--- src/rtl/serial_adder_ctrl.sv ---
// serial_adder_ctrl: bit-serial add sequencer. Operands are latched on an
// accepted start, then stepped LSB-first through one shared full adder
// (two half_adder cells plus an OR), one bit per clock.
// Optional build macro SERIAL_ADDER_SUB_EN adds the sub input (a-b) and the
// ovf output (signed overflow).

module half_adder (
  input  logic x,
  input  logic y,
  output logic s,
  output logic c
);
  assign s = x ^ y;
  assign c = x & y;
endmodule

module serial_adder_ctrl #(
  parameter int WIDTH = 64
) (
  input  logic             clk,
  input  logic             rst_n,
  input  logic             start,
  input  logic [WIDTH-1:0] a,
  input  logic [WIDTH-1:0] b,
  input  logic             cin,
`ifdef SERIAL_ADDER_SUB_EN
  input  logic             sub,
  output logic             ovf,
`endif
  output logic             busy,
  output logic             done,
  output logic [WIDTH-1:0] sum,
  output logic             cout
);
  localparam int CNT_W = $clog2(WIDTH);

  typedef enum logic [1:0] {IDLE, RUN, DONE} state_t;

  state_t           state, state_nxt;
  logic [WIDTH-1:0] a_sr, b_sr, res_sr, res_nxt;
  logic [WIDTH-1:0] b_load;
  logic             carry, carry_load, carry_nxt;
  logic [CNT_W-1:0] cnt;
  logic             load, last;
  logic             s0, c0, c1, s_bit;

  // Shared 1-bit full adder: two half adders, carries merged by an OR.
  half_adder u_ha0 (.x(a_sr[0]), .y(b_sr[0]), .s(s0),    .c(c0));
  half_adder u_ha1 (.x(s0),      .y(carry),   .s(s_bit), .c(c1));
  assign carry_nxt = c0 | c1;

  // A new operation may be accepted from IDLE or straight out of DONE.
  assign load = start && (state != RUN);
  assign last = (cnt == CNT_W'(WIDTH-1));

  // Result bits enter at the MSB so that after WIDTH steps bit 0 is in place.
  assign res_nxt = {s_bit, {(WIDTH-1){1'b0}}} | (res_sr >> 1);

`ifdef SERIAL_ADDER_SUB_EN
  // Subtract as a + ~b + 1; the forced carry replaces cin.
  assign b_load     = sub ? ~b : b;
  assign carry_load = sub ? 1'b1 : cin;
`else
  assign b_load     = b;
  assign carry_load = cin;
`endif

  assign busy = (state == RUN);
  assign done = (state == DONE);

  // State register.
  always_ff @(posedge clk or negedge rst_n) begin
    if (!rst_n) state <= IDLE;
    else        state <= state_nxt;
  end

  // Next-state decode.
  always_comb begin
    state_nxt = state;
    case (state)
      IDLE:    if (start) state_nxt = RUN;
      RUN:     if (last)  state_nxt = DONE;
      DONE:    state_nxt = start ? RUN : IDLE;
      default: state_nxt = IDLE;
    endcase
  end

  // Operand load, per-bit stepping, and result capture on the final bit.
  always_ff @(posedge clk or negedge rst_n) begin
    if (!rst_n) begin
      a_sr   <= '0;
      b_sr   <= '0;
      res_sr <= '0;
      carry  <= 1'b0;
      cnt    <= '0;
      sum    <= '0;
      cout   <= 1'b0;
`ifdef SERIAL_ADDER_SUB_EN
      ovf    <= 1'b0;
`endif
    end else if (load) begin
      a_sr  <= a;
      b_sr  <= b_load;
      carry <= carry_load;
      cnt   <= '0;
    end else if (state == RUN) begin
      a_sr   <= a_sr >> 1;
      b_sr   <= b_sr >> 1;
      carry  <= carry_nxt;
      res_sr <= res_nxt;
      if (last) begin
        sum  <= res_nxt;
        cout <= carry_nxt;
`ifdef SERIAL_ADDER_SUB_EN
        // Carry into the MSB is the current carry; carry out is carry_nxt.
        ovf  <= carry ^ carry_nxt;
`endif
      end else begin
        cnt <= cnt + 1'b1;
      end
    end
  end

endmodule

--- config.mk ---
export PLATFORM = asap7
export DESIGN_NAME = serial_adder_ctrl
export DESIGN_NICKNAME = d
export VERILOG_FILES = /design/src/rtl/serial_adder_ctrl.sv
export SDC_FILE = /design/constraint.sdc
export NUM_CORES = 1
export LEC_CHECK = 0
export BUFFER_PORTS_ARGS = -buffer_cell BUFx2_ASAP7_75t_R
export CAP_MARGIN = 20
export CORE_MARGIN = 2
export CORE_UTILIZATION = 50
export CORNER = TC
export CTS_CLUSTER_SIZE = 24
export DETAILED_ROUTE_END_ITERATION = 10
export PLACE_DENSITY_LB_ADDON = 0.1
export SLEW_MARGIN = 30
export SYNTH_ARGS = -nofsm -noshare
export SYNTH_HDL_FRONTEND = slang
export SYNTH_SLANG_ARGS = --single-unit
--- constraint.sdc ---
# times in ps, capacitances in fF
create_clock -name clk -period 630 [get_ports clk]
set_input_delay 0 -clock clk [delete_from_list [all_inputs] [get_ports clk]]
set_output_delay 0 -clock clk [all_outputs]
set_load 5 [all_outputs]
# Yosys cells after proc, flatten, opt, wreduce, memory -nomap -nowiden
# Index checks and enable logic that the tools add are counted.
# word_totals
mem_bits_rw	0
wordCells	43
latchBits	0
reg_bits	266
output_inout_bits	67
inputBits	132
mem_bits_ro	0
memories	0
# classes
div_mod_pow	0
n_mul	0
eq_ne	7
n_addsub	1
reduce_logical	7
shifts	0
order_cmp	0
muxes	13
bitwise_logic	7
# ops
operator	n
$mux 64	4
$or 64x63->64	1
$mux 6	3
$add 6x1->6 const B	1
$eq 6x6->1 const B	1
$pmux 2 s3	1
$reduce_and 2->1	3
$mux 2	2
$ne 2x1->1 const B	2
$ne 2x2->1 const B	2
$mux 1	3
$reduce_and 3->1	1
$and 1x1->1	2
$eq 2x1->1 const B	1
$eq 2x2->1 const B	1
$logic_not 2->1	1
$reduce_bool 2->1	1
$xor 1x1->1	2
$logic_and 1x1->1	1
$not 1->1	1
$or 1x1->1	1

# Longest topological paths before layout
# Gate-level depths: netlist of the first run.
# logic_depth
word_depth	5
ltp_mapped	6
depth_no_buf	5

# By module
# A second synthesis of the first run with hierarchy kept.
# hier_totals
cells_unflattened	1104
area_unflattened_um2	181.404
# by_module_without_submodules
mod	instances	seq_area_each_um2	area_per_inst_um2	cells_each
serial_adder_ctrl	1	100.456	180.879	1100
half_adder	2	0.000	0.262	2

# Worst setup path after synthesis of the first run
# No wires, ideal clock.
# synth_timing
path_kind	register -> register
start	reg cnt[2]
end	reg sum[63]
slack_ps	353.8
setup_ps	25.6
arrival_ps	250.6
stages_incl_launch_ff	7
n_path_buf	2
required_ps	604.4
synth_period_minus_slack_ps	276.2
cell_sequence	DFFASRHQNx1 OR4x1 OR4x1 BUFx4f BUFx6f AND2x2 AOI21x1
# synth_via
elab_chain_cells	2
# synth_rtl
item	line_no	rtl
start: declaration	43	logic [CNT_W-1:0] cnt;
start signal: assignment	119	cnt <= cnt + 1'b1;
$eq 6x6->1	54	assign last = (cnt == CNT_W'(WIDTH-1));
$reduce_and 3->1 (no source line)	-	
end signal: assignment	112	sum <= res_nxt;
end: declaration	32	output logic [WIDTH-1:0] sum,
# No other way between the ends.
# A chain may end at the register's enable or synchronous reset.

# Worst setup path in the final report of the first run
# layout_timing
start	reg state[1]
end	reg a_sr[19]
# layout_via
elab_chain_cells	3
word_cells_on_any_way	5
cone_classes	eq/ne (2); mux (1); reduce/logical (2)
# layout_rtl
item	line_no	rtl
start: declaration	39	state_t state, state_nxt;
start signal: assignment	74	else state <= state_nxt;
$ne 2x1->1	53	assign load = start && (state != RUN);
$logic_and 1x1->1	53	
$mux 64 or $reduce_bool 2->1 (tied branches)	-	
end signal: assignment	107	a_sr <= a_sr >> 1;
end: declaration	40	logic [WIDTH-1:0] a_sr, b_sr, res_sr, res_nxt;
# Several ways; a longest one is shown, not always the timed one.

==> results of run 1 <==
[registers in the layout (all words and copies together) (netlist names)]
signal and count:
state 2, cout 1, sum 64, b_sr 64
carry 1, res_sr 63, a_sr 64, cnt 6
[worst max-delay path: stages, from the launching register on]
cell and delay, ps:
DFFASRHQNx1 131, NAND2x1 39, BUFx10 45, BUFx24 47, OA211x2 66, BUFx2 22, AOI21x1 12, BUFx2 20
[cell usage in the layout, fill, tap and decap left out, types with 2 or more instances in the layout]
master and instances:
AND2x2 66, AND3x1 65, AO21x1 2, AOI21x1 256
BUFx10 3, BUFx2 740, BUFx24 7, BUFx3 4
BUFx4 5, BUFx6f 4, BUFx8 42, DFFASRHQNx1 265
INVx1 73, INVx3 2, NAND2x1 132, OA211x2 132
OAI21x1 4, OR2x2 4, OR4x1 3, TIEHIx1 265
[kinds of logic after synthesis]
group,count (synthesis)
AO/OA/AOI/OAI,395
flip-flops,265
AND/OR/NAND/NOR,271
other,1
adder cells (fa/ha/maj),1
buffers and inverters,168
[area by class of cell]
| type | instances | area share [%] |
|---|---|---|
| flip-flops and latches | 265 | 39.19 |
| multi-input cells | 667 | 27.29 |
| repair buffers | 750 | 22.74 |
| tie cells | 265 | 4.521 |
| clock buffers | 56 | 3.293 |
| well taps | 138 | 1.570 |
| inverters | 76 | 1.331 |
| clock inverters | 2 | 0.07394 |
[path summary, 6_finish.rpt]
| path | from | slack, ps | cells past startpoint | to |
|---|---|---|---|---|
| max in group asynchronous | rst_n | 475 | 8 | res_sr[33] |
| setup reg to reg | state[1] | 177 | 7 | a_sr[19] |
| hold / removal | a[31] | 5 | 7 | a_sr[31] |
| setup / recovery | state[1] | 177 | 7 | a_sr[19] |
| min in group asynchronous | rst_n | 10 | 5 | b_sr[12] |
| hold reg to reg | b_sr[1] | 53 | 1 | b_sr[0] |
[power by group through the flow]
stage	combinational [uW]	clock [uW]	sequential, uW
2_1_floorplan	713	0	986
3_3_place_gp	816	0	1010
3_5_place_dp	829	0	1010
4_1_cts	911	434	1000
5_1_grt	1050	451	1020
6_report	994	431	1010
[stage by stage]
| stage | setup slack [ps] | cells |
|---|---|---|
| 4_1_cts | 182.2 | 2018 |
| 3_5_place_dp | 208.2 | 1620 |
| 2_1_floorplan | 353.8 | 1365 |
| 3_3_place_gp | 211.8 | 1618 |
| 5_1_grt | 168.2 | 2219 |
| 6_report | 177.0 | 2219 |
[layer usage]
metal / wire length, um / global-route usage [%] / share of wire [%]
M6: 0 / 0 / 0
M5: 154 / 2.365 / 3.6
M7: 0 / 0 / 0
M3: 2179 / 17.63 / 51
M4: 461 / 3.304 / 11
M2: 1515 / 20.93 / 35
[timing repair]
item,4_1_cts,5_1_grt
hold buffers,340,195
endpoints found under the setup margin,0,0
hold endpoints to repair,262,53
==> run metrics, run 1 <==
total power density per cell area=about 9500 mW/mm^2; cells taking the most area after synthesis=DFFASRHQNx1 (55%), AOI21x1 (16%), OA211x2 (8.5%); largest net degree at the start of global routing=around 200; worst hold-check path type=primary input to flop; final critical delay including setup and external delays=roughly 450 ps; post-detailed-placement half-perimeter wirelength=about 2400 um; clock network fraction of design power=roughly 18%; relative area change from synthesis to final layout=41.48%; simple-gate share of the synthesized area=13.11%; sum of negative setup slack=0 ps; Final Max Slew Viols=0; crit path capture type=flop; Die Span Y=roughly 23 um; Starting DRT DRC Count=a little over 400; setup repair after global routing missed its margin=no; Worst Setup Path Type=flop to flop; total area of multi-input combinational cells=approximately 70 sq um; flip-flop and latch count after synthesis=265; slew margin rel.=about 35%; Syn. warnings=1; net switching component of the power=about 900 uW; share of cells above drive strength 1=48.73%; Max Cap Viol=0; cell leakage power=a little under 0.2 uW; Period Utilization, post-route=a little under three quarters; number of buffer cells added on primary ports=about 200; async set or reset register ratio after synthesis=100.0%; total power after layout=approximately 2400 uW; crit path launch type=flop; buffer type at the clock tree root=BUFx4; # rows=69; sequential cell fraction of total power=between 40% and 50%; die extent in x=roughly 23 um; weighted congestion at the end of routability-driven global placement=between 0.5 and 0.6; count of unique library cells instantiated by Yosys=19; cell internal pwr=about 1600 uW; fraction of post-synthesis cell area in the top cell type by area=55.44%; fraction of the mapped netlist area in adder cells=less than 1%; Primary FF master, synth=DFFASRHQNx1; data required time of the critical path=703 ps; Placed Instance Area=206.1 sq um; power share of the combinational group=40.9%; wire length of the first global-routing pass=6476 um; number of vias in the routed layout=roughly 15000; portion of the post-synthesis area used by sequential elements=~55%; Layout Skew=a little over 6 ps; Synth area leader=DFFASRHQNx1; total clock buffers created by CTS=34; maximum number of buffers from clock root to sink=3; net count of the finished layout=2192; clock slew seen by the registers of the worst setup and hold paths=about 15 ps; number of I/O pins=between 150 and 200; antenna-violating nets left=0; Via density=between 6 and 7; fill cell total of the finished layout=roughly 1600; arrival time worst endpoint=526 ps; Worst-Margin Slew=about 210 ps; number of antenna repair diodes=0; initial standard-cell utilization of the core=51.32%; final core utilization=between 70% and 80%; Achievable Freq=2208 MHz; total grt overflow=0; post-route design area=between 200 and 300 sq um; total of endpoints with negative setup slack in the final report=0; Clock Sinks=~270; synthesized area per cell=between 0.15 and 0.2 sq um; Hold Fails Final Rpt=0; Register Area=around 100 sq um; CTS tree=done; aggregate routed wire length=~4300 um; leading cell type by number of instances after synthesis=DFFASRHQNx1; DRC=0; Sw Ratio=between 30% and 40%; peak supply drop=approximately 0.003 V; setup bufs post-CTS=0; number of iterations in the first detailed-routing pass=4; fraction of the mapped netlist area in compound gates=between 20% and 30%; area of the die=between 500 and 600 sq um; biggest fanout along the worst timing path=112; post-synthesis cell area=181.2 sq um; Skew-Pair Late Insertion Delay=around 90 ps; level count of the clock H-tree=2; number of cells produced by synthesis=about 1100; vias in the first global route=~13000; routed len/inst=slightly below 2 um; Min Hold Slack=between 4 and 5 ps; outcome=finished, final reports clean; core region area=around 350 sq um; xor/xnor cell area share of the yosys netlist=0%; most numerous cell types in the synthesized netlist=DFFASRHQNx1 (265), AOI21x1 (256), NAND2x1 (132), OA211x2 (132), BUFx2 (81); main combinational cell family by area after synthesis=compound AO/OA/AOI/OAI gates; global routing usage summed across all routing layers=9.003%
(Power assumes the default switching activity.)
==> inputs of run 2 (changes only) <==
- clock period: 630 -> 435 ps (I/O delays scaled with it)
==> run 2 against run 1 <==
Effect of this change:
- first-iteration DRC count grew 13%
- clock skew grew 1.8 ps
- routed wire length grew 1.4%
- clock-buffer cell count grew 2
- power grew 45%
- cell area shrank 0.28%
- sequential cell count is the same
- critical path type unchanged
- largest cell class unchanged
==> run metrics, run 2 (synthesized netlist as in run 1, its figures left out) <==
outcome=finished, final reports clean; total of endpoints with negative setup slack in the final report=0; largest delay contributor family on the critical path=buffers and inverters; total power density per cell area=around 14000 mW/mm^2; crit path capture type=flop; worst hold-check path type=primary input to flop; core region area=around 350 sq um; Post-CTS Hold Fix Bufs=339; sum of negative setup slack=0 ps; Die Span Y=approximately 23 um; Clock Sinks=265; number of antenna repair diodes=0; weighted congestion at the end of routability-driven global placement=~0.54; maximum number of buffers from clock root to sink=3; global routing usage summed across all routing layers=9.046%; Worst-Margin Slew=184.3 ps; level count of the clock H-tree=2; largest registers in the final layout=a_sr x64, b_sr x64, sum x64; commonest cells after routing, fill and taps aside=BUFx2 (746), DFFASRHQNx1 (265), TIEHIx1 (265), AOI21x1 (256); total grt overflow=0; clock slew seen by the registers of the worst setup and hold paths=about 15 ps; data required time of the critical path=between 500 and 600 ps; antenna-violating nets left=0; # rows=69; final critical delay including setup and external delays=about 370 ps; Achievable Freq=between 2000 and 3000 MHz; Max Cap Viol=0; slew margin rel.=42.40%; arrival time worst endpoint=roughly 450 ps; post-route setup slack=60.26 ps; biggest fanout along the worst timing path=roughly 110; setup repair after global routing missed its margin=no; buffer type at the clock tree root=BUFx4; Skew-Pair Late Insertion Delay=about 94 ps; share of cells above drive strength 1=between 40% and 50%; Period Utilization, post-route=a little under nine tenths; Worst Setup Path Type=flop to flop; Register Area=100.5 sq um; aggregate routed wire length=~4400 um; number of buffer cells added on primary ports=between 150 and 200; wire length of the first global-routing pass=~6500 um; worst-path cell with the longest stage delay=DFFASRHQNx1; fill cell total of the finished layout=between 1500 and 2000; number of vias in the routed layout=14540; largest net degree at the start of global routing=195; Worst Path Buf+Inv=5; crit path launch type=flop; cell type with the highest occurrence count on the critical path=BUFx2; relative area change from synthesis to final layout=41.08%; final core utilization=72.40%; number of iterations in the first detailed-routing pass=4; Starting DRT DRC Count=between 400 and 500; peak supply drop=around 0.0054 V; total clock buffers created by CTS=34; Final Max Slew Viols=0; CTS tree=done; worst-case setup slack after placement=approximately 120 ps; vias in the first global route=12680; total area of multi-input combinational cells=69.95 sq um; Slowest Stage Delay on Critical Path=75 ps; Hold Fails Final Rpt=0; net count of the finished layout=between 2000 and 2500; critical path cell sequence=INVx2 -> NAND2x1 -> BUFx10 -> BUFx24 -> OA211x2 -> BUFx2 -> AOI21x1 -> BUFx2; cell leakage power=approximately 0.19 uW; total power after layout=around 3500 uW; Layout Skew=7.916 ps; post-detailed-placement half-perimeter wirelength=between 2000 and 2500 um; area of the die=approximately 530 sq um; leading cell type in the layout, fill and taps excluded=BUFx2; setup bufs post-CTS=0; initial standard-cell utilization of the core=slightly above 50%; die extent in x=between 20 and 25 um; number of I/O pins=about 200; Via density=between 6 and 7; routed len/inst=just under 2 um; DRC=0
run 2: changes by cell type in the layout (fill, tap and decap cells not counted), sizes merged:
| cell | delta |
|---|---|
| BUF | +9 |
| INV | -2 |
run 2: metal layers:
layer | global-route usage (%) | vias up | wire [um]
M7 | 0 | - | 0
M6 | 0 | 0 | 0
M5 | 2.335 | 0 | 142
M4 | 3.042 | 136 | 448
M3 | 18.26 | 1001 | 2254
M2 | 20.67 | 7983 | 1524
M1 | - | 5416 | -
run 2: stage by stage:
| stage | hold WS [ps] | cell area [sq um] | instances |
|---|---|---|---|
| final | 3.663 | 255.6 | 2226 |
| after global routing | 1.971 | 255.6 | 2226 |
| after CTS | -52.29 | 239.6 | 2021 |
| after detailed placement | 31.03 | 206.0 | 1624 |
| after global placement | 28.06 | 206.0 | 1624 |
| after floorplan | -21.16 | 192.7 | 1365 |
run 2: area by class of cell:
class	instances	area share [%]
flip-flops and latches	265	39.29
multi-input cells	667	27.36
repair buffers	757	22.46
tie cells	265	4.534
clock buffers	58	3.439
well taps	138	1.574
inverters	76	1.335
run 2: where the power goes:
| part | switching, uW | internal (uW) |
|---|---|---|
| clock | 253 | 376 |
| combinational | 744 | 697 |
| sequential | 272 | 1190 |
run 2: worst paths after layout:
path	startpoint	endpoint	slack [ps]	cells after the start
setup / recovery	state[0]	a_sr[11]	60	8
hold / removal	a[14]	a_sr[14]	4	7
setup reg to reg	state[0]	a_sr[11]	60	8
hold reg to reg	a_sr[61]	a_sr[60]	51	1
max in group asynchronous	rst_n	sum[44]	327	8
min in group asynchronous	rst_n	a_sr[10]	10	7
run 2: worst min-delay path, delay by kind of cell:
kind | cells | cell delay [ps]
and+or+nand+nor | 1 | 10
AOI/OAI and AO/OA | 2 | 30
buffers and inverters | 4 | 68
==> inputs of run 3 (changes only) <==
- BUFFER_PORTS_ARGS: -buffer_cell BUFx2_ASAP7_75t_R -> -buffer_cell BUFx4_ASAP7_75t_R
==> run 3 against run 2 <==
Effect of this change:
- cell area grew 1.5%
- worst setup slack lost 46 ps
- clock-buffer cell count shrank 10
- sequential power is essentially flat
- first-iteration DRC count grew 28%
- clock power shrank 10%
- hold slack lost 2.1 ps
==> run metrics, run 3 (synthesized netlist as in run 1, its figures left out) <==
outcome=finished, final reports clean; level count of the clock H-tree=1; final critical delay including setup and external delays=420.5 ps; maximum number of buffers from clock root to sink=3; aggregate routed wire length=4323 um; cell leakage power=0.2028 uW; Skew-Pair Late Insertion Delay=104 ps; Final Max Slew Viols=0; number of iterations in the first detailed-routing pass=4; CTS tree=done; clock slew seen by the registers of the worst setup and hold paths=~16 ps; data required time of the critical path=~440 ps; post-route design area=259.5 sq um; worst-case setup slack after placement=~110 ps; commonest cells after routing, fill and taps aside=BUFx2 (534), DFFASRHQNx1 (265), TIEHIx1 (265), AOI21x1 (256), BUFx4 (199); total of endpoints with negative setup slack in the final report=0; total grt overflow=0; Placed Instance Area=roughly 210 sq um; initial standard-cell utilization of the core=about half; RR Startpoint=state[0]; post-detailed-placement half-perimeter wirelength=roughly 2400 um; sum of routed wire segments on M2=1500 um; wire length on M3=roughly 2200 um; core region area=roughly 350 sq um; global routing usage summed across all routing layers=under 10%; buffer type at the clock tree root=BUFx4; Max Cap Viol=0; Worst-Margin Slew=271.8 ps; total area of multi-input combinational cells=approximately 70 sq um; largest net degree at the start of global routing=just under 200; number of buffer cells added on primary ports=roughly 200; number of non-filler instances in the completed layout=roughly 2200; peak supply drop=about 0.0042 V; setup bufs post-CTS=0; biggest fanout along the worst timing path=68; die extent in x=23.04 um; Achievable Freq=around 2400 MHz; crit path capture type=output pin; Worst Setup Path Type=flop to output pin; total power density per cell area=13410 mW/mm^2; antenna-violating nets left=0; Starting DRT DRC Count=a little under 600; post-route setup slack=between 10 and 15 ps; net count of the finished layout=2184; number of antenna repair diodes=0; wire length of the first global-routing pass=approximately 6500 um; largest registers in the final layout=a_sr x64, b_sr x64, sum x64; relative area change from synthesis to final layout=43.18%; # rows=69; area of the die=530.7 sq um; fill cell total of the finished layout=around 1600; vias in the first global route=around 13000; Min Hold Slack=1.526 ps; Hold Fails Final Rpt=0; Worst Reg-to-Reg Cells=7; weighted congestion at the end of routability-driven global placement=0.5416; Via density=approximately 6.6; share of cells above drive strength 1=about half; DRC=0; slew margin rel.=approximately 15%; Period Utilization, post-route=between 90 and 100%; leading cell type in the layout, fill and taps excluded=BUFx2; Die Span Y=roughly 23 um; Clock Sinks=~270; Layout Skew=7.814 ps; Reg2Reg Capture Point=a_sr[28]; routed len/inst=approximately 2.0 um; number of vias in the routed layout=14480; minimum setup slack among reg-to-reg paths=between 70 and 80 ps; crit path launch type=flop; total clock buffers created by CTS=31; M4 Routed Length=between 400 and 500 um; arrival time worst endpoint=420 ps; total power after layout=3478 uW; # placed instances=1626; worst hold-check path type=primary input to async pin; Register Area=roughly 100 sq um; number of I/O pins=about 200
==> run 3: cell type report <==
type	instances	share of cell area, %
sequential	265	38.72
tap	138	1.551
tie	265	4.468
timing repair buffer	745	24.12
clock inverter	1	0.02810
clock buffer	48	2.832
inverter	76	1.315
multi-input combinational	667	26.96
==> run 3: per-stage QoR <==
stage	utilization (%)	TNS [ps]
after detailed placement	59.99	0
final	73.48	0
after global placement	59.99	0
after global routing	73.48	-6.033
after floorplan	-	0
after CTS	69.12	0
==> run 3: timing repair <==
item,in CTS,in global routing
endpoints found under the hold margin,344,91
endpoints found under the setup margin,0,0
hold buffers,339,187
==> run 3: worst max path at each step <==
stage / startpoint / endpoint / slack [ps] / cells past startpoint
2_1_floorplan: cnt[2] / sum[63] / 159 / 6
6_report: state[1] / busy / 15 / 4
3_3_place_gp: cnt[4] / sum[43] / 114 / 5
5_1_grt: state[1] / busy / -6 / 4
3_5_place_dp: cnt[2] / sum[54] / 111 / 5
4_1_cts: state[1] / busy / 46 / 4
==> run 3: power breakdown <==
group          switching, uW  internal [uW]  leakage [uW]
Clock                    247            316       0.00985
Sequential               272           1190        0.0478
Combinational            731            723         0.145
Total                   1250           2230         0.203
==> run 3: worst max-delay path, cell delays in order, from the launching register on <==
cell         delay [ps]
DFFASRHQNx1          78
NAND2x1              39
INVx4                32
BUFx10               52
BUFx4                68
==> run 3: routing by layer <==
layer	vias to the layer above	share of wire (%)	GRT usage, %
M7	-	0	0
M5	2	3.8	2.881
M6	0	0	0
M4	149	10	2.665
M1	5380	-	-
M3	940	51	17.70
M2	8010	35	21.34
